==> config.mk <==
export PLATFORM = asap7
export DESIGN_NAME = model_stream_parser
export DESIGN_NICKNAME = d
export VERILOG_FILES = /design/src/rtl/model_fmt_pkg.sv /design/src/rtl/le_word_assembler.sv /design/src/rtl/model_stream_parser.sv
export SDC_FILE = /design/constraint.sdc
export NUM_CORES = 1
export LEC_CHECK = 0
export BUFFER_PORTS_ARGS = -buffer_cell BUFx2_ASAP7_75t_R
export CAP_MARGIN = 30
export CORE_ASPECT_RATIO = 1.5
export CORE_MARGIN = 1
export CORE_UTILIZATION = 60
export CORNER = BC
export CTS_BUF_LIST = BUFx8_ASAP7_75t_R
export DETAILED_ROUTE_END_ITERATION = 6
export PLACE_DENSITY = 0.82
export SLEW_MARGIN = 20
export SYNTH_ARGS = -nofsm -noshare
export SYNTH_HDL_FRONTEND = slang
export SYNTH_SLANG_ARGS = --single-unit
==> constraint.sdc <==
# times in ps, capacitances in fF
create_clock -name clk -period 473 [get_ports clk]
set_input_delay 94.6 -clock clk [delete_from_list [all_inputs] [get_ports clk]]
set_output_delay 94.6 -clock clk [all_outputs]
set_load 0.5 [all_outputs]
==> src/rtl/model_fmt_pkg.sv <==
// Shared definitions for the quantized model stream format: parser states,
// error codes, field sizes and activation codes.
package model_fmt_pkg;

  typedef enum logic [3:0] {
    ST_IDLE,
    ST_HDR_LAYERS,
    ST_HDR_BITS,
    ST_L_ROWS,
    ST_L_COLS,
    ST_L_WEIGHTS,
    ST_L_ACT,
    ST_DONE,
    ST_ERROR
  } parse_state_e;

  localparam logic [2:0] ERR_NONE        = 3'd0;
  localparam logic [2:0] ERR_BAD_LAYERS  = 3'd1;
  localparam logic [2:0] ERR_BAD_BITS    = 3'd2;
  localparam logic [2:0] ERR_BAD_DIM     = 3'd3;
  localparam logic [2:0] ERR_BAD_ACT     = 3'd4;

  localparam logic [2:0] FIELD_BYTES_WORD = 3'd4;
  localparam logic [2:0] FIELD_BYTES_BYTE = 3'd1;

  // The format defines exactly four activation codes.
  localparam logic [7:0] ACT_CODE_0   = 8'd0;
  localparam logic [7:0] ACT_CODE_1   = 8'd1;
  localparam logic [7:0] ACT_CODE_2   = 8'd2;
  localparam logic [7:0] ACT_CODE_3   = 8'd3;
  localparam logic [7:0] MAX_ACT_CODE = ACT_CODE_3;

endpackage

==> src/rtl/le_word_assembler.sv <==
// Collects 1..4 little-endian bytes into a 32-bit word. The word output
// already includes the byte on the bus so a field can be checked on the
// cycle its final byte is accepted.
module le_word_assembler
  import model_fmt_pkg::*;
(
  input  logic        clk,
  input  logic        rst_n,
  input  logic        clear,
  input  logic        accept,
  input  logic [7:0]  byte_in,
  input  logic [2:0]  num_bytes,
  output logic [31:0] word,
  output logic        last_byte
);

  logic [31:0] data_q, data_d;
  logic [1:0]  cnt_q, cnt_d;

  assign word      = data_q | ({24'd0, byte_in} << {cnt_q, 3'b000});
  assign last_byte = ({1'b0, cnt_q} == (num_bytes - FIELD_BYTES_BYTE));

  // Accumulate bytes; a completed field self-clears for the next one.
  always_comb begin
    data_d = data_q;
    cnt_d  = cnt_q;
    if (clear) begin
      data_d = '0;
      cnt_d  = '0;
    end else if (accept) begin
      if (last_byte) begin
        data_d = '0;
        cnt_d  = '0;
      end else begin
        data_d = word;
        cnt_d  = cnt_q + 2'd1;
      end
    end
  end

  // Byte accumulator registers.
  always_ff @(posedge clk or negedge rst_n) begin
    if (!rst_n) begin
      data_q <= '0;
      cnt_q  <= '0;
    end else begin
      data_q <= data_d;
      cnt_q  <= cnt_d;
    end
  end

endmodule

==> src/rtl/model_stream_parser.sv <==
// Parses the quantized model binary format from a valid/ready byte stream,
// emitting tagged weights plus per-layer dimension and activation events.
module model_stream_parser
  import model_fmt_pkg::*;
#(
  parameter int WEIGHT_WIDTH = 8,
  parameter int MAX_LAYERS   = 10,
  parameter int MAX_DIM      = 1024,
  parameter int DIM_WIDTH    = 11,
  parameter int LAYER_WIDTH  = 4
) (
  input  logic                    clk,
  input  logic                    rst_n,
  input  logic                    start,
  input  logic [7:0]              s_data,
  input  logic                    s_valid,
  output logic                    s_ready,
  output logic [WEIGHT_WIDTH-1:0] m_weight,
  output logic [LAYER_WIDTH-1:0]  m_layer,
  output logic [DIM_WIDTH-1:0]    m_row,
  output logic [DIM_WIDTH-1:0]    m_col,
  output logic                    m_last,
  output logic                    m_valid,
  input  logic                    m_ready,
  output logic                    dim_valid,
  output logic [DIM_WIDTH-1:0]    dim_rows,
  output logic [DIM_WIDTH-1:0]    dim_cols,
  output logic                    act_valid,
  output logic [7:0]              act_code,
  output logic [LAYER_WIDTH-1:0]  num_layers,
  output logic                    busy,
  output logic                    done,
  output logic [2:0]              error
);

  localparam logic [2:0] WEIGHT_BYTES = 3'(WEIGHT_WIDTH / 8);

  parse_state_e state_q, state_d;
  logic [WEIGHT_WIDTH-1:0] m_weight_q, m_weight_d;
  logic [LAYER_WIDTH-1:0]  m_layer_q, m_layer_d, layer_idx_q, layer_idx_d;
  logic [LAYER_WIDTH-1:0]  num_layers_q, num_layers_d;
  logic [DIM_WIDTH-1:0]    m_row_q, m_row_d, m_col_q, m_col_d;
  logic [DIM_WIDTH-1:0]    row_q, row_d, col_q, col_d;
  logic [DIM_WIDTH-1:0]    rows_q, rows_d, cols_q, cols_d;
  logic                    m_last_q, m_last_d, m_valid_q, m_valid_d;
  logic                    dim_valid_q, dim_valid_d, act_valid_q, act_valid_d;
  logic [7:0]              act_code_q, act_code_d;
  logic                    done_q, done_d;
  logic [2:0]              error_q, error_d;

  logic        accept, asm_clear, asm_last, dim_ok, col_end, row_end;
  logic [2:0]  asm_bytes;
  logic [31:0] asm_word;

  le_word_assembler u_asm (
    .clk       (clk),
    .rst_n     (rst_n),
    .clear     (asm_clear),
    .accept    (accept),
    .byte_in   (s_data),
    .num_bytes (asm_bytes),
    .word      (asm_word),
    .last_byte (asm_last)
  );

  assign accept  = s_valid && s_ready;
  assign dim_ok  = (asm_word >= 32'd1) && (asm_word <= 32'(MAX_DIM));
  assign col_end = (col_q == cols_q - DIM_WIDTH'(1));
  assign row_end = (row_q == rows_q - DIM_WIDTH'(1));

  // Field size and input backpressure per state; the final weight byte
  // only enters when the output slot is free or being freed this cycle.
  always_comb begin
    asm_bytes = FIELD_BYTES_WORD;
    s_ready   = 1'b0;
    case (state_q)
      ST_HDR_LAYERS, ST_L_ROWS, ST_L_COLS: begin
        asm_bytes = FIELD_BYTES_WORD;
        s_ready   = 1'b1;
      end
      ST_HDR_BITS, ST_L_ACT: begin
        asm_bytes = FIELD_BYTES_BYTE;
        s_ready   = 1'b1;
      end
      ST_L_WEIGHTS: begin
        asm_bytes = WEIGHT_BYTES;
        if (m_valid_q && m_last_q) s_ready = 1'b0;
        else if (asm_last)         s_ready = !m_valid_q || m_ready;
        else                       s_ready = 1'b1;
      end
      default: ;
    endcase
  end

  // Next-state, field validation and output payload updates.
  always_comb begin
    state_d      = state_q;
    m_weight_d   = m_weight_q;
    m_layer_d    = m_layer_q;
    m_row_d      = m_row_q;
    m_col_d      = m_col_q;
    m_last_d     = m_last_q;
    m_valid_d    = m_valid_q && !m_ready;
    layer_idx_d  = layer_idx_q;
    num_layers_d = num_layers_q;
    row_d        = row_q;
    col_d        = col_q;
    rows_d       = rows_q;
    cols_d       = cols_q;
    dim_valid_d  = 1'b0;
    act_valid_d  = 1'b0;
    act_code_d   = act_code_q;
    done_d       = done_q;
    error_d      = error_q;
    asm_clear    = 1'b0;
    case (state_q)
      ST_IDLE, ST_DONE, ST_ERROR: begin
        if (start) begin
          state_d     = ST_HDR_LAYERS;
          done_d      = 1'b0;
          error_d     = ERR_NONE;
          layer_idx_d = '0;
          row_d       = '0;
          col_d       = '0;
          asm_clear   = 1'b1;
        end
      end
      ST_HDR_LAYERS: begin
        if (accept && asm_last) begin
          if (asm_word >= 32'd1 && asm_word <= 32'(MAX_LAYERS)) begin
            num_layers_d = asm_word[LAYER_WIDTH-1:0];
            state_d      = ST_HDR_BITS;
          end else begin
            error_d = ERR_BAD_LAYERS;
            state_d = ST_ERROR;
          end
        end
      end
      ST_HDR_BITS: begin
        if (accept && asm_last) begin
          if (asm_word >= 32'd1 && asm_word <= 32'(WEIGHT_WIDTH)) begin
            state_d = ST_L_ROWS;
          end else begin
            error_d = ERR_BAD_BITS;
            state_d = ST_ERROR;
          end
        end
      end
      ST_L_ROWS: begin
        if (accept && asm_last) begin
          if (dim_ok) begin
            rows_d  = asm_word[DIM_WIDTH-1:0];
            state_d = ST_L_COLS;
          end else begin
            error_d = ERR_BAD_DIM;
            state_d = ST_ERROR;
          end
        end
      end
      ST_L_COLS: begin
        if (accept && asm_last) begin
          if (dim_ok) begin
            cols_d      = asm_word[DIM_WIDTH-1:0];
            dim_valid_d = 1'b1;
            row_d       = '0;
            col_d       = '0;
            state_d     = ST_L_WEIGHTS;
          end else begin
            error_d = ERR_BAD_DIM;
            state_d = ST_ERROR;
          end
        end
      end
      ST_L_WEIGHTS: begin
        if (accept && asm_last) begin
          m_weight_d = asm_word[WEIGHT_WIDTH-1:0];
          m_layer_d  = layer_idx_q;
          m_row_d    = row_q;
          m_col_d    = col_q;
          m_last_d   = row_end && col_end;
          m_valid_d  = 1'b1;
          if (col_end) begin
            col_d = '0;
            row_d = row_end ? '0 : row_q + DIM_WIDTH'(1);
          end else begin
            col_d = col_q + DIM_WIDTH'(1);
          end
        end
        if (m_valid_q && m_ready && m_last_q) state_d = ST_L_ACT;
      end
      ST_L_ACT: begin
        if (accept && asm_last) begin
          if (asm_word <= 32'(MAX_ACT_CODE)) begin
            act_code_d  = asm_word[7:0];
            act_valid_d = 1'b1;
            if (layer_idx_q == num_layers_q - LAYER_WIDTH'(1)) begin
              done_d  = 1'b1;
              state_d = ST_DONE;
            end else begin
              layer_idx_d = layer_idx_q + LAYER_WIDTH'(1);
              state_d     = ST_L_ROWS;
            end
          end else begin
            error_d = ERR_BAD_ACT;
            state_d = ST_ERROR;
          end
        end
      end
      default: state_d = ST_IDLE;
    endcase
  end

  // State and output registers; reset drops any pending weight.
  always_ff @(posedge clk or negedge rst_n) begin
    if (!rst_n) begin
      state_q      <= ST_IDLE;
      m_weight_q   <= '0;
      m_layer_q    <= '0;
      m_row_q      <= '0;
      m_col_q      <= '0;
      m_last_q     <= 1'b0;
      m_valid_q    <= 1'b0;
      layer_idx_q  <= '0;
      num_layers_q <= '0;
      row_q        <= '0;
      col_q        <= '0;
      rows_q       <= '0;
      cols_q       <= '0;
      dim_valid_q  <= 1'b0;
      act_valid_q  <= 1'b0;
      act_code_q   <= '0;
      done_q       <= 1'b0;
      error_q      <= ERR_NONE;
    end else begin
      state_q      <= state_d;
      m_weight_q   <= m_weight_d;
      m_layer_q    <= m_layer_d;
      m_row_q      <= m_row_d;
      m_col_q      <= m_col_d;
      m_last_q     <= m_last_d;
      m_valid_q    <= m_valid_d;
      layer_idx_q  <= layer_idx_d;
      num_layers_q <= num_layers_d;
      row_q        <= row_d;
      col_q        <= col_d;
      rows_q       <= rows_d;
      cols_q       <= cols_d;
      dim_valid_q  <= dim_valid_d;
      act_valid_q  <= act_valid_d;
      act_code_q   <= act_code_d;
      done_q       <= done_d;
      error_q      <= error_d;
    end
  end

  assign m_weight   = m_weight_q;
  assign m_layer    = m_layer_q;
  assign m_row      = m_row_q;
  assign m_col      = m_col_q;
  assign m_last     = m_last_q;
  assign m_valid    = m_valid_q;
  assign dim_valid  = dim_valid_q;
  assign dim_rows   = rows_q;
  assign dim_cols   = cols_q;
  assign act_valid  = act_valid_q;
  assign act_code   = act_code_q;
  assign num_layers = num_layers_q;
  assign done       = done_q;
  assign error      = error_q;
  assign busy       = !(state_q == ST_IDLE || state_q == ST_DONE || state_q == ST_ERROR);

endmodule

## Yosys cells after proc, flatten, opt, wreduce, memory -nomap -nowiden

Cells that the tools add are included.

- Bitwise operators: 1
- Shift-type cells: 1
- $lt $le $gt $ge: 5
- Add/subtract/negate cells: 8
- Muxes and demuxes: 64
- Reductions and logical operators: 36
- Equality and inequality tests: 30

Operators by type and width:

| cell | number |
|---|---|
| 2-to-1 mux 32 bit | 3 |
| 2-to-1 mux 11 bit | 8 |
| one-hot mux 11 bit (3 select lines) | 2 |
| less-or-equal comparator 32 x 4 -> 1 bit (second input constant) | 2 |
| 2-to-1 mux 4 bit | 16 |
| inequality test 2 bit (second input constant) | 17 |
| 2-to-1 mux 3 bit | 11 |
| greater-or-equal comparator 32 x 1 -> 1 bit (second input constant) | 1 |
| less-or-equal comparator 32 x 11 -> 1 bit (second input constant) | 1 |
| less-or-equal comparator 32 x 2 -> 1 bit (second input constant) | 1 |
| OR 32 bit | 1 |
| << shifter 8 x 5 -> 32 bit | 1 |
| one-hot mux 4 bit (7 select lines) | 1 |
| adder 11 x 1 -> 11 bit (second input constant) | 2 |
| == test 11 bit | 2 |
| subtractor 11 x 1 -> 11 bit (second input constant) | 2 |
| == test 4 x 3 -> 1 bit (second input constant) | 4 |
| 2-to-1 mux 1 bit | 16 |
| one-hot mux 3 bit (5 select lines) | 1 |
| AND reduction 5 bit | 3 |
| AND reduction 3 bit | 4 |
| logical AND 1 bit | 10 |
| AND reduction 10 bit | 1 |
| == test 4 x 2 -> 1 bit (second input constant) | 2 |
| 24 further kinds | 33 |

- Register bits after elaboration: 140
- Word-level logic and storage cells: 165

## Depth between registers and ports, before layout

Gate-level depths: netlist (run 1).

- Word-level depth: 12
- Depth in mapped cells: 11
- Mapped depth without buffers: 8

## Modules after synthesis

Synthesis (run 1) repeated with hierarchy kept, for this count alone.

- Cells, all modules: 891
- Area total of the unflattened synthesis: 120.066 um2

By module, submodules not included:

| module | instances | area each (um2) | cells an instance |
|---|---|---|---|
| model_stream_parser | 1 | 90.790 | 672 |
| le_word_assembler | 1 | 29.277 | 219 |

## Worst setup path after synthesis (run 1)

OpenSTA, ideal clock, no wires.

- Path kind: input-to-reg
- Start: in s_data[6]
- End: reg row_q[6]
- Slack: 105.3 ps
- Data arrival time: 353.0 ps
- Library setup time: 14.7 ps
- Data required time: 458.3 ps
- Stages: 11
- Path through: BUFx2 OA211x2 OR5x1 AOI211x1 AO31x2 OA211x2 BUFx6f AO211x2 AND3x4 BUFx6f AO22x2

- Longest elaborated chain between the ends: 6
- Elaborated cells on any way between the ends: 7
- Classes of those cells: order compare: 2; eq/ne: 1; shift: 1; bitwise: 1; reduce/logical: 2

RTL lines:

| element | RTL line | text |
|---|---|---|
| from (decl) | model_stream_parser.sv:15 | `input logic [7:0] s_data,` |
| << shifter 8 x 5 -> 32 bit * | le_word_assembler.sv:20 | `assign word = data_q \| ({24'd0, byte_in} << {cnt_q, 3'b000});` |
| OR 32 bit * | le_word_assembler.sv:20 |  |
| greater-or-equal comparator 32 x 1 -> 1 bit / less-or-equal comparator 32 x 11 -> 1 bit (equally long branches) | model_stream_parser.sv:67 | `assign dim_ok = (asm_word >= 32'd1) && (asm_word <= 32'(MAX_DIM));` |
| logical AND 1 bit * | model_stream_parser.sv:67 |  |
| inequality test 2 bit (no line) * | - |  |
| AND reduction 6 bit (no line) * | - |  |
| to (signal assigned) | model_stream_parser.sv:244 | `row_q <= row_d;` |
| to (decl) | model_stream_parser.sv:43 | `logic [DIM_WIDTH-1:0] row_q, row_d, col_q, col_d;` |

Mark *: on every way between the ends. The rest lies on a longest branch, timed or not.
A chain may end at the register's enable or synchronous reset.

## Worst setup path after layout (run 1)

- Start: reg state_q[0]
- End: reg col_q[6]

- Longest elaborated chain between the ends: 12
- Elaborated cells on any way between the ends: 27
- Classes of those cells: add/sub: 1; eq/ne: 13; mux: 5; reduce/logical: 8

RTL lines:

| element | RTL line | text |
|---|---|---|
| from (decl) | model_stream_parser.sv:38 | `parse_state_e state_q, state_d;` |
| from (signal assigned) | model_stream_parser.sv:235 | `state_q <= state_d;` |
| == test 4 x 3 -> 1 bit, or another cell as far along | model_stream_parser.sv:76 | `case (state_q)` |
| OR reduction 3 bit (no line) | - |  |
| 2-to-1 mux 3 bit | model_stream_parser.sv:76 |  |
| subtractor 3 x 1 -> 3 bit | le_word_assembler.sv:21 | `assign last_byte = ({1'b0, cnt_q} == (num_bytes - FIELD_BYTES_BYTE));` |
| == test 2 x 3 -> 1 bit | le_word_assembler.sv:21 |  |
| 2-to-1 mux 1 bit | model_stream_parser.sv:88 | `else if (asm_last) s_ready = !m_valid_q \|\| m_ready;` |
| 2-to-1 mux 1 bit | model_stream_parser.sv:87 | `if (m_valid_q && m_last_q) s_ready = 1'b0;` |
| one-hot mux 1 bit (2 select lines) | model_stream_parser.sv:76 |  |
| logical AND 1 bit | model_stream_parser.sv:66 | `assign accept = s_valid && s_ready;` |
| logical AND 1 bit | model_stream_parser.sv:161, model_stream_parser.sv:175 |  |
| inequality test 2 bit (no line) | - |  |
| AND reduction 5 bit (no line) | - |  |
| to (signal assigned) | model_stream_parser.sv:245 | `col_q <= col_d;` |
| to (decl) | model_stream_parser.sv:43 |  |

Parallel ways exist; a longest one is shown, timed or not.

==> summary.txt, run 1 <==
Logic synthesis
  • Synth area leaders: DFFASRHQNx1 (44%), OA21x2 (8.2%), INVx1 (5.7%)
  • Most common cell in the synthesized netlist: INVx1
  • FFs w/ async S/R, synth: 100%
  • Register area share after synthesis: 43.9%
  • Leading area contributor after synthesis: DFFASRHQNx1
  • Syn avg cell area: 0.136 sq um
  • Netlist area before placement: 121 sq um
  • Syn Inst Count: 887
  • Netlist cell types: 39
  • Synth Register Bits: 140
  • Prevailing post-synth register cell: DFFASRHQNx1
  • Top cell type's share of synthesized area: 43.9%
  • Commonest cells post-synth: INVx1 (157), DFFASRHQNx1 (140), OA21x2 (97)
  • Number of synthesis warnings: 1

Worst setup path
  • Reg-to-reg endpoint: col_q[6]$_DFFE_PN0P_
  • Beginning of the critical path: state_q[0]$_DFFE_PN0P_
  • Worst Path Arrival: 415 ps
  • Reg2Reg Setup Slack: 91 ps
  • Largest delay share family, worst path: buffers and inverters
  • Max stage delay cell, worst path: DFFASRHQNx1
  • Worst path bufs/invs: 3
  • Worst Path Required: 506 ps
  • Critical path depth: 9
  • Reg2reg start: state_q[0]$_DFFE_PN0P_
  • Crit path cell chain: INVx1, AND4x1, OA211x2, INVx1, NOR2x1, AOI211x1, BUFx3, AO21x1, AO32x1
  • CP Max Fanout: 20
  • Worst Setup End Kind: flop
  • Critical path's largest stage delay: 71 ps
  • Worst r2r path cells: 9
  • Top cell by count, worst path: INVx1
  • Setup crit start kind: flop
  • CP Class: flop to flop
  • Critical Path Sink: col_q[6]$_DFFE_PN0P_

Clock network
  • CTS tree: built
  • Later-pin clock latency in the skew report: 50 ps
  • Worst-path clk slew: 13 ps
  • CTS Hold Bufs: 0
  • CTS Sinks: 140
  • Post_cts resized: 0
  • Root Driver: BUFx8
  • Clk buf depth: 2
  • Post-CTS Setup Bufs: 0
  • CTS Buf Count: 17
  • H-tree levels: 4

Timing
  • Fmax: 2620 MHz
  • Final worst path period share: 80.8%
  • Final Max Slew Viols: 0
  • Relative slew slack: 54.4%
  • Final setup viols: 0
  • RSZ-0062 raised after global routing: no
  • Min Tclk post-route: 382 ps
  • Setup Skew: 4.66 ps
  • Slew @ Worst Pin: 146 ps
  • Hold Vio Cnt, Final: 0
  • Post-route setup TNS: 0 ps

Floorplanning
  • Core area: 200 sq um
  • Starting Density: 60.6%
  • Num ports: 91
  • Chip height: 19.4 um
  • Chip Width: 13.6 um
  • Row count: 64
  • Die ar.: 264 sq um

Routing
  • Via count: 8786
  • DRC Markers: 0
  • Routed Antenna Nets: 0
  • Total Wirelength: 2.48 mm
  • Iteration count of the initial detailed-routing pass: 4
  • Routed len/inst: 2.01 um
  • DR vias/cell: 7.12
  • Initial DRC count: 285

Power and ir drop
  • Peak supply drop: 4.18 mV
  • Tot Pwr: 1.90 mW
  • PwrDens: 13700 mW/mm^2
  • Leak: 74.5 nW

Worst hold path
  • HP Start: error[2]$_DFFE_PN0P_
  • Min-Delay Path Class: flop to flop

Run
  • Max Cap Viol: 0

Finish
  • Ant. Diodes: 0
  • Fraction of layout cells with a size suffix above 1: 30.2%
  • Nets@finish: 1106
  • Layout area overhead: 14.7%
  • Final std cells w/o fill: 1234

Global route
  • Largest net degree at the start of global routing: 61
  • Gr ovfl total: 0
  • Overall global routing resource usage: 11.6%
  • Number of global-route vias before repair: 8030
  • Wire length of the first global-routing pass: 3.93 mm

Placed design
  • IO Port Bufs: 90
  • GPL Wtd Cong: 0.558
  • Placed cells: 1202
  • DPL Wire Length: 1.84 mm

Run status
  • Run status: finished clean
==> logic make-up (layout without fill, tap and decap cells) <==
logic type / count (synthesis) / after routing / synth area share (%)
other: 1 / 140 / 0.0361
DFF: 140 / 140 / 43.9
and+or+nand+nor: 263 / 263 / 20.5
adders and majority gates: 1 / 1 / 0.108
buffers and inverters: 208 / 288 / 8.95
xor gates and xnor gates: 34 / 34 / 4.51
AOI/OAI and AO/OA: 240 / 240 / 22.0
==> worst min path at each step <==
stage | depth (start not counted) | endpoint
after global routing | 1 | error[2]$_DFFE_PN0P_
final | 1 | error[2]$_DFFE_PN0P_
after global placement | 1 | error[2]$_DFFE_PN0P_
after CTS | 1 | error[2]$_DFFE_PN0P_
after detailed placement | 1 | error[2]$_DFFE_PN0P_
after floorplan | 1 | error[2]$_DFFE_PN0P_
==> state kept, by name (all words and copies together) (netlist names), 3 cells and up <==
signal / flops
act_code: 8
col_q: 11
dim_cols: 11
dim_rows: 11
error: 3
layer_idx_q: 4
m_col: 11
m_layer: 4
m_row: 11
m_weight: 8
num_layers: 4
row_q: 11
state_q: 4
u_asm.data_q: 32
==> power by group <==
group | internal (mW) | switching, mW | leakage, nW | total (mW)
Clock | 0.210 | 0.176 | 3.73 | 0.386
Sequential | 0.479 | 0.0936 | 15.1 | 0.573
Combinational | 0.437 | 0.508 | 55.7 | 0.945
==> final cells by class <==
| cell class | instances | area (sq um) |
|---|---|---|
| multi-input cells | 538 | 57.1 |
| repair buffers | 99 | 7.42 |
| clock buffers | 21 | 3.67 |
| fillers | 1082 | 60.9 |
| clock inverters | 11 | 0.802 |
| well taps | 128 | 3.73 |
| flip-flops and latches | 140 | 53.1 |
| inverters | 157 | 6.87 |
| tie cells | 140 | 6.12 |
==> worst reg2reg max path, stage delays in order (launching register included) <==
cell	delay, ps
DFFASRHQNx1	71
INVx1	31
AND4x1	33
OA211x2	41
INVx1	41
NOR2x1	57
AOI211x1	21
BUFx3	31
AO21x1	20
AO32x1	18
==> cells in the final DEF, fill, tap and decap left out, drive strengths merged, types with 3 or more instances in the layout <==
cell type and n:
OAI21 12, AO31 3, OR4 13, AO32 19, AO21 57, OR3 59, BUF 120, OAI22 5
OA21 97, DFFASRHQN 140, AOI21 15, AND4 22, AO211 3, AND2 28, OR2 15, AOI22 3
TIEHI 140, NAND2 40, NOR2 23, OA211 10, AO22 7, OR5 5, AOI211 4, XNOR2 25
AND3 39, XOR2 9, NAND3 9, INV 168, AND5 8
==> metal layers <==
| layer | routed length [um] | track usage (%) | vias up |
|---|---|---|---|
| M1 | - | - | 3275 |
| M5 | 69 | 3.17 | 0 |
| M3 | 1430 | 26.9 | 545 |
| M7 | 0 | 0 | - |
| M6 | 0 | 0 | 0 |
| M4 | 217 | 2.58 | 98 |
| M2 | 768 | 23.3 | 4868 |
==> through the flow <==
stage                     hold WS [ps]  area, sq um  setup slack [ps]  util (%)
final                             38.3          139              90.8      69.5
after global routing              39.7          139              79.8      69.5
after CTS                         38.5          139              98.9      69.5
after detailed placement          38.3          134              90.3      67.3
after global placement            37.8          134              94.4      67.3
after floorplan                   36.9          127               105         -
No activity file was read; power rests on OpenSTA's default activity.
==> run 2, diff against run 1 <==
--- a/config.mk
+++ b/config.mk
@@ -9,11 +9,11 @@
 export CAP_MARGIN = 30
 export CORE_ASPECT_RATIO = 1.5
 export CORE_MARGIN = 1
-export CORE_UTILIZATION = 60
+export CORE_UTILIZATION = 55
 export CORNER = BC
 export CTS_BUF_LIST = BUFx8_ASAP7_75t_R
 export DETAILED_ROUTE_END_ITERATION = 6
-export PLACE_DENSITY = 0.82
+export PLACE_DENSITY = 0.8
 export SLEW_MARGIN = 20
 export SYNTH_ARGS = -nofsm -noshare
 export SYNTH_HDL_FRONTEND = slang
==> constraint.sdc (replaced) <==
# times in ps, capacitances in fF
create_clock -name clk -period 310 [get_ports clk]
set_input_delay 62 -clock clk [delete_from_list [all_inputs] [get_ports clk]]
set_output_delay 62 -clock clk [all_outputs]
set_load 0.5 [all_outputs]
==> run 2 against run 1 <==
Flip-flop and latch count stayed put. First-iteration DRC count is 50% lower. Clock power is 45% higher. Register-to-register slack worse by 86 ps. Global-route usage is 0.73 points lower. Die area is 7.9% higher. Total power is 57% higher. Critical path depth is 1 lower. Largest power group unchanged. Count of clock-buffer cells in the layout is 2 lower. Largest cell class unchanged. Routed wire length is 0.81% higher. Via count is 1.6% higher. Hold slack worse by 8.6 ps.
==> summary.txt, run 2 (synthesized netlist as in run 1, its figures left out) <==
Timing
  • Slew @ Worst Pin: 138 ps (-7.88 ps)
  • Final Max Slew Viols: 0 (unchanged)
  • Setup Skew: 4.50 ps (-0.163 ps)
  • Min Tclk post-route: 305 ps (-77.0 ps)
  • Hold Vio Cnt, Final: 0 (unchanged)
  • Relative slew slack: 56.9% (+2.5 points)
  • RSZ-0062 raised after global routing: yes
  • Final worst path period share: 98.4% (+18 points)
  • Post-route setup TNS: 0 ps (unchanged)
  • Final setup viols: 0 (unchanged)
  • Fmax: 3280 MHz (+25%)

Worst setup path
  • Worst Path Arrival: 339 ps (-76 ps)
  • CP Class: flop to flop
  • Critical path's largest stage delay: 53 ps (-18 ps)
  • Worst r2r path cells: 8 (-1)
  • Critical path depth: 8 (-1)
  • CP Max Fanout: 11 (-45%)
  • Crit path cell chain: INVx1, NOR2x1, NAND2x1, AND4x1, OA211x2, AO211x2, AND3x4, AO22x1
  • Worst path bufs/invs: 1 (-2)
  • Worst Setup End Kind: flop
  • Largest delay share family, worst path: simple AND/OR/NAND/NOR gates
  • Max stage delay cell, worst path: DFFASRHQNx1
  • Worst Path Required: 344 ps (-162 ps)
  • Setup crit start kind: flop

Finish
  • Commonest cells after routing, fill and taps aside: INVx1 (159), DFFASRHQNx1 (140), TIEHIx1 (140), OA21x2 (97), BUFx2 (89)
  • Ant. Diodes: 0 (unchanged)
  • Nets@finish: 1150 (+4.0%)
  • Commonest non-fill, non-tap cell in the layout: INVx1
  • Layout area overhead: 18.3%
  • Reg with most FFs: u_asm.data_q
  • Fraction of layout cells with a size suffix above 1: 32.9% (+2.7 points)
  • Final-layout fill cell count: 1160 (+7.2%)
  • Number of flip-flops in the largest register: 32 (unchanged)

Run
  • Max Cap Viol: 0 (unchanged)

Placed design
  • GPL Wtd Cong: 0.579 (+3.7%)
  • IO Port Bufs: 90 (unchanged)
  • DPL Wire Length: 1.94 mm (+5.6%)

Global route
  • Largest net degree at the start of global routing: 54 (-11%)
  • Wire length of the first global-routing pass: 3.97 mm (+1.1%)
  • Gr ovfl total: 0 (unchanged)
  • Overall global routing resource usage: 10.9% (-0.73 points)
  • Number of global-route vias before repair: 8073 (+0.54%)

Power and ir drop
  • PwrDens: 20900 mW/mm^2 (+52%)
  • Leak: 79.2 nW (+6.2%)
  • Tot Pwr: 2.99 mW (+57%)
  • Peak supply drop: 6.02 mV (+44%)

Routing
  • Iteration count of the initial detailed-routing pass: 4 (unchanged)
  • Routed len/inst: 1.95 um (-3.0%)
  • DRC Markers: 0 (unchanged)
  • Routed Antenna Nets: 0 (unchanged)
  • Initial DRC count: 143 (-50%)
  • Via count: 8923 (+1.6%)
  • Total Wirelength: 2.50 mm (+0.81%)
  • DR vias/cell: 6.96 (-2.2%)

Floorplanning
  • Starting Density: 56.4% (-4.2 points)
  • Chip Width: 14.1 um (+3.8%)
  • Row count: 66 (+3.1%)
  • Num ports: 91 (unchanged)
  • Core area: 215 sq um (+7.5%)
  • Chip height: 20.2 um (+4.0%)
  • Die ar.: 285 sq um (+7.9%)

Clock network
  • CTS Sinks: 140 (unchanged)
  • H-tree levels: 4 (unchanged)
  • Root Driver: BUFx8
  • Later-pin clock latency in the skew report: 49 ps (about the same)
  • CTS Hold Bufs: 0 (unchanged)
  • CTS tree: built
  • Worst-path clk slew: 14 ps (about the same)
  • CTS Buf Count: 17 (unchanged)
  • Clk buf depth: 2 (unchanged)

Worst hold path
  • Min-Delay Path Class: input pin to async pin

Run status
  • Run status: finished clean
==> run 2: cell count changes in the layout (fill, tap and decap cells not counted), moves of 2 or more <==
| cell | delta |
|---|---|
| BUFx3 | +38 |
| BUFx6f | +6 |
| BUFx8 | -2 |
| INVx2 | +2 |
| INVx3 | -3 |
| INVx4 | +2 |
==> run 2: through the flow <==
| stage | setup slack, ps | std cells | utilization (%) | hold WS, ps | instance area, sq um |
|---|---|---|---|---|---|
| CTS | 0.772 | 1281 | 66.6 | 30.5 | 143 |
| global route | -1.07 | 1282 | 66.7 | 31.9 | 143 |
| finish | 4.81 | 1282 | 66.7 | 29.7 | 143 |
| floorplan | -4.02 | 1026 | - | 36.9 | 127 |
| detailed placement | 2.73 | 1249 | 64.5 | 38.2 | 138 |
| global placement | 5.41 | 1249 | 64.5 | 37.7 | 138 |
==> run 2: area by class of cell <==
class | count | area [sq um] | share of cell area [%]
inverter | 157 | 6.88 | 4.81
sequential | 140 | 53.1 | 37.1
multi-input combinational | 538 | 57.1 | 39.9
clock buffer | 19 | 3.32 | 2.32
timing repair buffer | 143 | 11.6 | 8.12
tap | 132 | 3.85 | 2.69
clock inverter | 13 | 1.12 | 0.784
tie | 140 | 6.12 | 4.28
==> run 2: timing repair <==
item / CTS / global route
setup buffers: 0 / 1
setup endpoints to repair: 1 / 4
resized for setup: 1 / 1
==> run 2: final timing paths <==
| kind | from | end | slack [ps] |
|---|---|---|---|
| max | u_asm.cnt_q[0]$_DFFE_PN0P_ | row_q[2]$_DFFE_PN0P_ | 5 |
| min | rst_n | error[2]$_DFFE_PN0P_ | 30 |
| max reg2reg | u_asm.cnt_q[0]$_DFFE_PN0P_ | row_q[2]$_DFFE_PN0P_ | 5 |
| min reg2reg | error[2]$_DFFE_PN0P_ | error[2]$_DFFE_PN0P_ | 38 |
| max in group asynchronous | rst_n | u_asm.data_q[8]$_DFFE_PN0P_ | 193 |
| min in group clk | s_data[0] | u_asm.data_q[24]$_DFFE_PN0P_ | 35 |
==> run 2: report_power, final <==
part | internal (mW) | switching, mW
registers | 0.731 | 0.101
logic | 0.757 | 0.843
clock network | 0.294 | 0.267
==> run 2: per-layer routing <==
| metal | part of all wire (%) | global-route usage, % | routed length, um |
|---|---|---|---|
| M6 | 0 | 0 | 0 |
| M7 | 0 | 0 | 0 |
| M4 | 8.0 | 2.29 | 200 |
| M3 | 57 | 25.4 | 1430 |
| M5 | 3.1 | 3.13 | 78 |
| M2 | 32 | 21.7 | 793 |
==> run 3, diff against run 2 <==
--- a/config.mk
+++ b/config.mk
@@ -5,11 +5,12 @@
 export SDC_FILE = /design/constraint.sdc
 export NUM_CORES = 1
 export LEC_CHECK = 0
+export ABC_AREA = 1
 export BUFFER_PORTS_ARGS = -buffer_cell BUFx2_ASAP7_75t_R
 export CAP_MARGIN = 30
 export CORE_ASPECT_RATIO = 1.5
 export CORE_MARGIN = 1
-export CORE_UTILIZATION = 55
+export CORE_UTILIZATION = 56
 export CORNER = BC
 export CTS_BUF_LIST = BUFx8_ASAP7_75t_R
 export DETAILED_ROUTE_END_ITERATION = 6
==> run 3 against run 2 <==
Fmax fell by 0.58%. Utilization rose by 0.71 points. Routed wire length rose by 10%. Largest cell class unchanged. Setup slack got worse by 1.8 ps. Final area rose by 12%. Global-route usage barely moved. Critical path type unchanged. First-iteration DRC count fell by 4.9%. Sequential share of layout area fell by 4.1 points. Die area rose by 8.2%. Clock skew rose by 0.60 ps.
==> summary.txt, run 3 <==
Run status
  • Run status: finished clean

Placed design
  • IO Port Bufs: 90 (unchanged)
  • Dpl ws: 0.542 ps (-2.18 ps)
  • Cell Area, Placed: 152 sq um (+9.7%)
  • DPL Wire Length: 2.13 mm (+9.8%)
  • GPL Wtd Cong: 0.555 (-4.1%)

Floorplanning
  • Row count: 70 (+6.1%)
  • Starting Density: 56.4% (about the same)
  • Num ports: 91 (unchanged)
  • Chip height: 21.0 um (+4.1%)
  • Die ar.: 308 sq um (+8.2%)
  • Core area: 239 sq um (+11%)
  • Chip Width: 14.7 um (+3.9%)

Worst setup path
  • Worst Path Required: 344 ps (about the same)
  • Critical Path Sink: error[2]$_DFFE_PN0P_
  • Worst path bufs/invs: 2 (+1)
  • Reg2Reg Setup Slack: 3 ps (-2 ps)
  • Largest delay share family, worst path: simple AND/OR/NAND/NOR gates
  • Max stage delay cell, worst path: DFFASRHQNx1
  • Beginning of the critical path: u_asm.cnt_q[0]$_DFFE_PN0P_
  • Worst Setup End Kind: flop
  • Critical path depth: 15 (+7)
  • Worst r2r path cells: 15 (+7)
  • Setup crit start kind: flop
  • Crit path cell chain: BUFx6f, NAND2x1, OAI21x1, NOR2x1, NAND2x1, NOR2x1, NAND2x2, BUFx3, NOR2x1, NOR2x1, NOR3x1, NOR2x1, NAND2x1, OAI21x1, NAND2x1
  • Top cell by count, worst path: NOR2x1
  • Reg-to-reg endpoint: error[2]$_DFFE_PN0P_
  • Critical path's largest stage delay: 59 ps (+6 ps)
  • CP Class: flop to flop
  • Reg2reg start: u_asm.cnt_q[0]$_DFFE_PN0P_
  • Worst Path Arrival: 341 ps (+2 ps)
  • CP Max Fanout: 6 (-5)

Logic synthesis
  • Register area share after synthesis: 39.4% (-4.5 points)
  • Top cell type's share of synthesized area: 39.4% (-4.5 points)
  • Synth Register Bits: 140 (unchanged)
  • Syn Inst Count: 1019 (+15%)
  • FFs w/ async S/R, synth: 100% (unchanged)
  • Most common cell in the synthesized netlist: NOR2x1
  • Leading area contributor after synthesis: DFFASRHQNx1
  • Compound-Gate Fraction of Synth Area: 18.4% (-3.6 points)
  • Commonest cells post-synth: NOR2x1 (200), INVx1 (147), DFFASRHQNx1 (140)
  • Number of synthesis warnings: 1 (unchanged)
  • Xor-xnor portion of the synthesized cell area: 5.36% (+0.85 points)
  • Simple-gate portion of the synthesized area: 28.6% (+8.1 points)
  • Netlist cell types: 33 (-15%)
  • Synth area leaders: DFFASRHQNx1 (39%), NOR2x1 (13%), OAI21x1 (7.6%)
  • Syn avg cell area: 0.132 sq um (-3.1%)
  • Largest family of logic cells by synthesized area: simple AND/OR/NAND/NOR gates
  • Prevailing post-synth register cell: DFFASRHQNx1
  • Adder-cell share of the synthesized area: 0% (-0.11 points)
  • Netlist area before placement: 135 sq um (+11%)

Routing
  • Routed Antenna Nets: 0 (unchanged)
  • DRT M2 WL: 877 um (+11%)
  • DR vias/cell: 6.44 (-7.5%)
  • M4 wire len: 228 um (+14%)
  • Initial DRC count: 136 (-4.9%)
  • Via count: 9402 (+5.4%)
  • M3 WL: 1.57 mm (+9.6%)
  • Total Wirelength: 2.76 mm (+10%)
  • Iteration count of the initial detailed-routing pass: 4 (unchanged)
  • Routed len/inst: 1.89 um (-3.2%)
  • DRC Markers: 0 (unchanged)

Power and ir drop
  • Leak: 88.6 nW (+12%)
  • PwrDens: 18200 mW/mm^2 (-13%)
  • Peak supply drop: 6.12 mV (+1.7%)

Finish
  • Layout area overhead: 19.5%
  • Number of flip-flops in the largest register: 32 (unchanged)
  • Reg with most FFs: u_asm.data_q
  • Storage cell area: 53.1 sq um (unchanged)
  • Commonest non-fill, non-tap cell in the layout: NOR2x1
  • Ant. Diodes: 0 (unchanged)
  • Fraction of layout cells with a size suffix above 1: 26.1% (-6.7 points)
  • Area of the multi-input gates: 71.7 sq um (+25%)
  • Fin area: 161 sq um (+12%)
  • Commonest cells after routing, fill and taps aside: NOR2x1 (196), INVx1 (146), DFFASRHQNx1 (140), TIEHIx1 (140), NAND2x1 (91)
  • Nets@finish: 1320 (+15%)
  • Final-layout fill cell count: 1256 (+8.3%)

Timing
  • Final Max Slew Viols: 0 (unchanged)
  • Final hold slack: 24.6 ps (-5.08 ps)
  • Min setup slack post-route: 3.03 ps (-1.78 ps)
  • RSZ-0062 raised after global routing: yes
  • Final worst path period share: 99.0% (+0.57 points)
  • Final setup viols: 0 (unchanged)
  • Slew @ Worst Pin: 158 ps (+20.4 ps)
  • Fmax: 3260 MHz (-0.58%)
  • Relative slew slack: 50.5% (-6.4 points)
  • Hold Vio Cnt, Final: 0 (unchanged)
  • Min Tclk post-route: 307 ps (+1.78 ps)
  • Setup Skew: 5.10 ps (+0.604 ps)

Clock network
  • H-tree levels: 4 (unchanged)
  • CTS Sinks: 140 (unchanged)
  • Root Driver: BUFx8
  • Later-pin clock latency in the skew report: 50 ps (about the same)
  • Clk buf depth: 2 (unchanged)
  • CTS Hold Bufs: 0 (unchanged)
  • CTS tree: built
  • Worst-path clk slew: 14 ps (about the same)
  • CTS Buf Count: 17 (unchanged)

Global route
  • Gr ovfl total: 0 (unchanged)
  • Wire length of the first global-routing pass: 4.27 mm (+7.5%)
  • Number of global-route vias before repair: 8696 (+7.7%)
  • Overall global routing resource usage: 10.9% (+0.049 points)
  • Largest net degree at the start of global routing: 51 (-5.6%)

Run
  • Max Cap Viol: 0 (unchanged)

Worst hold path
  • Min-Delay Path Class: input pin to async pin
[run 3: cell types whose count changed after synthesis, moves of 15 or more]
cell / delta
AO21x1: +23
AND4x1: -20
OR3x1: -53
OAI21x1: +76
XOR2x2: +31
NAND2x1: +59
AOI21x1: +15
NOR2x1: +177
OA21x2: -69
XNOR2x2: -20
BUFx2: -21
AND3x1: -21
[run 3: how the worst min path moves through the flow]
stage / slack [ps] / from / to / depth (start not counted)
after floorplan: 40 / u_asm.data_q[8]$_DFFE_PN0P_ / u_asm.data_q[8]$_DFFE_PN0P_ / 1
after global placement: 41 / u_asm.data_q[4]$_DFFE_PN0P_ / u_asm.data_q[4]$_DFFE_PN0P_ / 1
after detailed placement: 41 / u_asm.data_q[4]$_DFFE_PN0P_ / u_asm.data_q[4]$_DFFE_PN0P_ / 1
after CTS: 27 / rst_n / m_col[3]$_DFFE_PN0P_ / 1
after global routing: 25 / rst_n / m_col[1]$_DFFE_PN0P_ / 1
final: 25 / rst_n / m_col[3]$_DFFE_PN0P_ / 1
[run 3: where the power goes]
part	total [mW]	switching [mW]	internal, mW
sequential	0.617	0.0859	0.531
clock	0.573	0.287	0.286
combinational	1.74	1.08	0.668
[run 3: repair_timing]
action,4_1_cts,5_1_grt
endpoints found under the setup margin,1,67
gates resized for setup,3,37
gates cloned,0,8
setup buffers,0,27
pin swaps,0,35
[run 3: routing by layer]
metal / global-route usage (%) / up-vias / part of all wire, %
M1: - / 3632 / -
M2: 22.3 / 5178 / 32
M3: 25.4 / 501 / 57
M4: 2.59 / 91 / 8.3
M5: 2.41 / 0 / 3.0
M6: 0 / 0 / 0
M7: 0 / - / 0
[run 3: cells by family after synthesis]
logic type | Yosys count
flops | 140
compound gates | 233
other cells | 1
xor+xnor | 45
buf+inv | 197
simple gates | 403
[run 3: cell type report]
cell class                 count  area share [%]
multi-input combinational    682            44.5
timing repair buffer         169            8.96
tap                          140            2.54
tie                          140            3.80
clock inverter                14           0.833
clock buffer                  18            1.96
inverter                     156            4.40
timing repair inverter         1          0.0362
sequential                   140            33.0
[run 3: stage by stage]
step / util, % / std cells / setup TNS [ps] / power, mW
6_report: 67.4 / 1460 / 0 / 2.94
5_1_grt: 67.4 / 1460 / -46.7 / 3.03
4_1_cts: 65.5 / 1425 / 0 / 2.81
3_5_place_dp: 63.6 / 1393 / 0 / 2.24
3_3_place_gp: 63.6 / 1393 / 0 / 2.22
2_1_floorplan: - / 1158 / 0 / 2.00
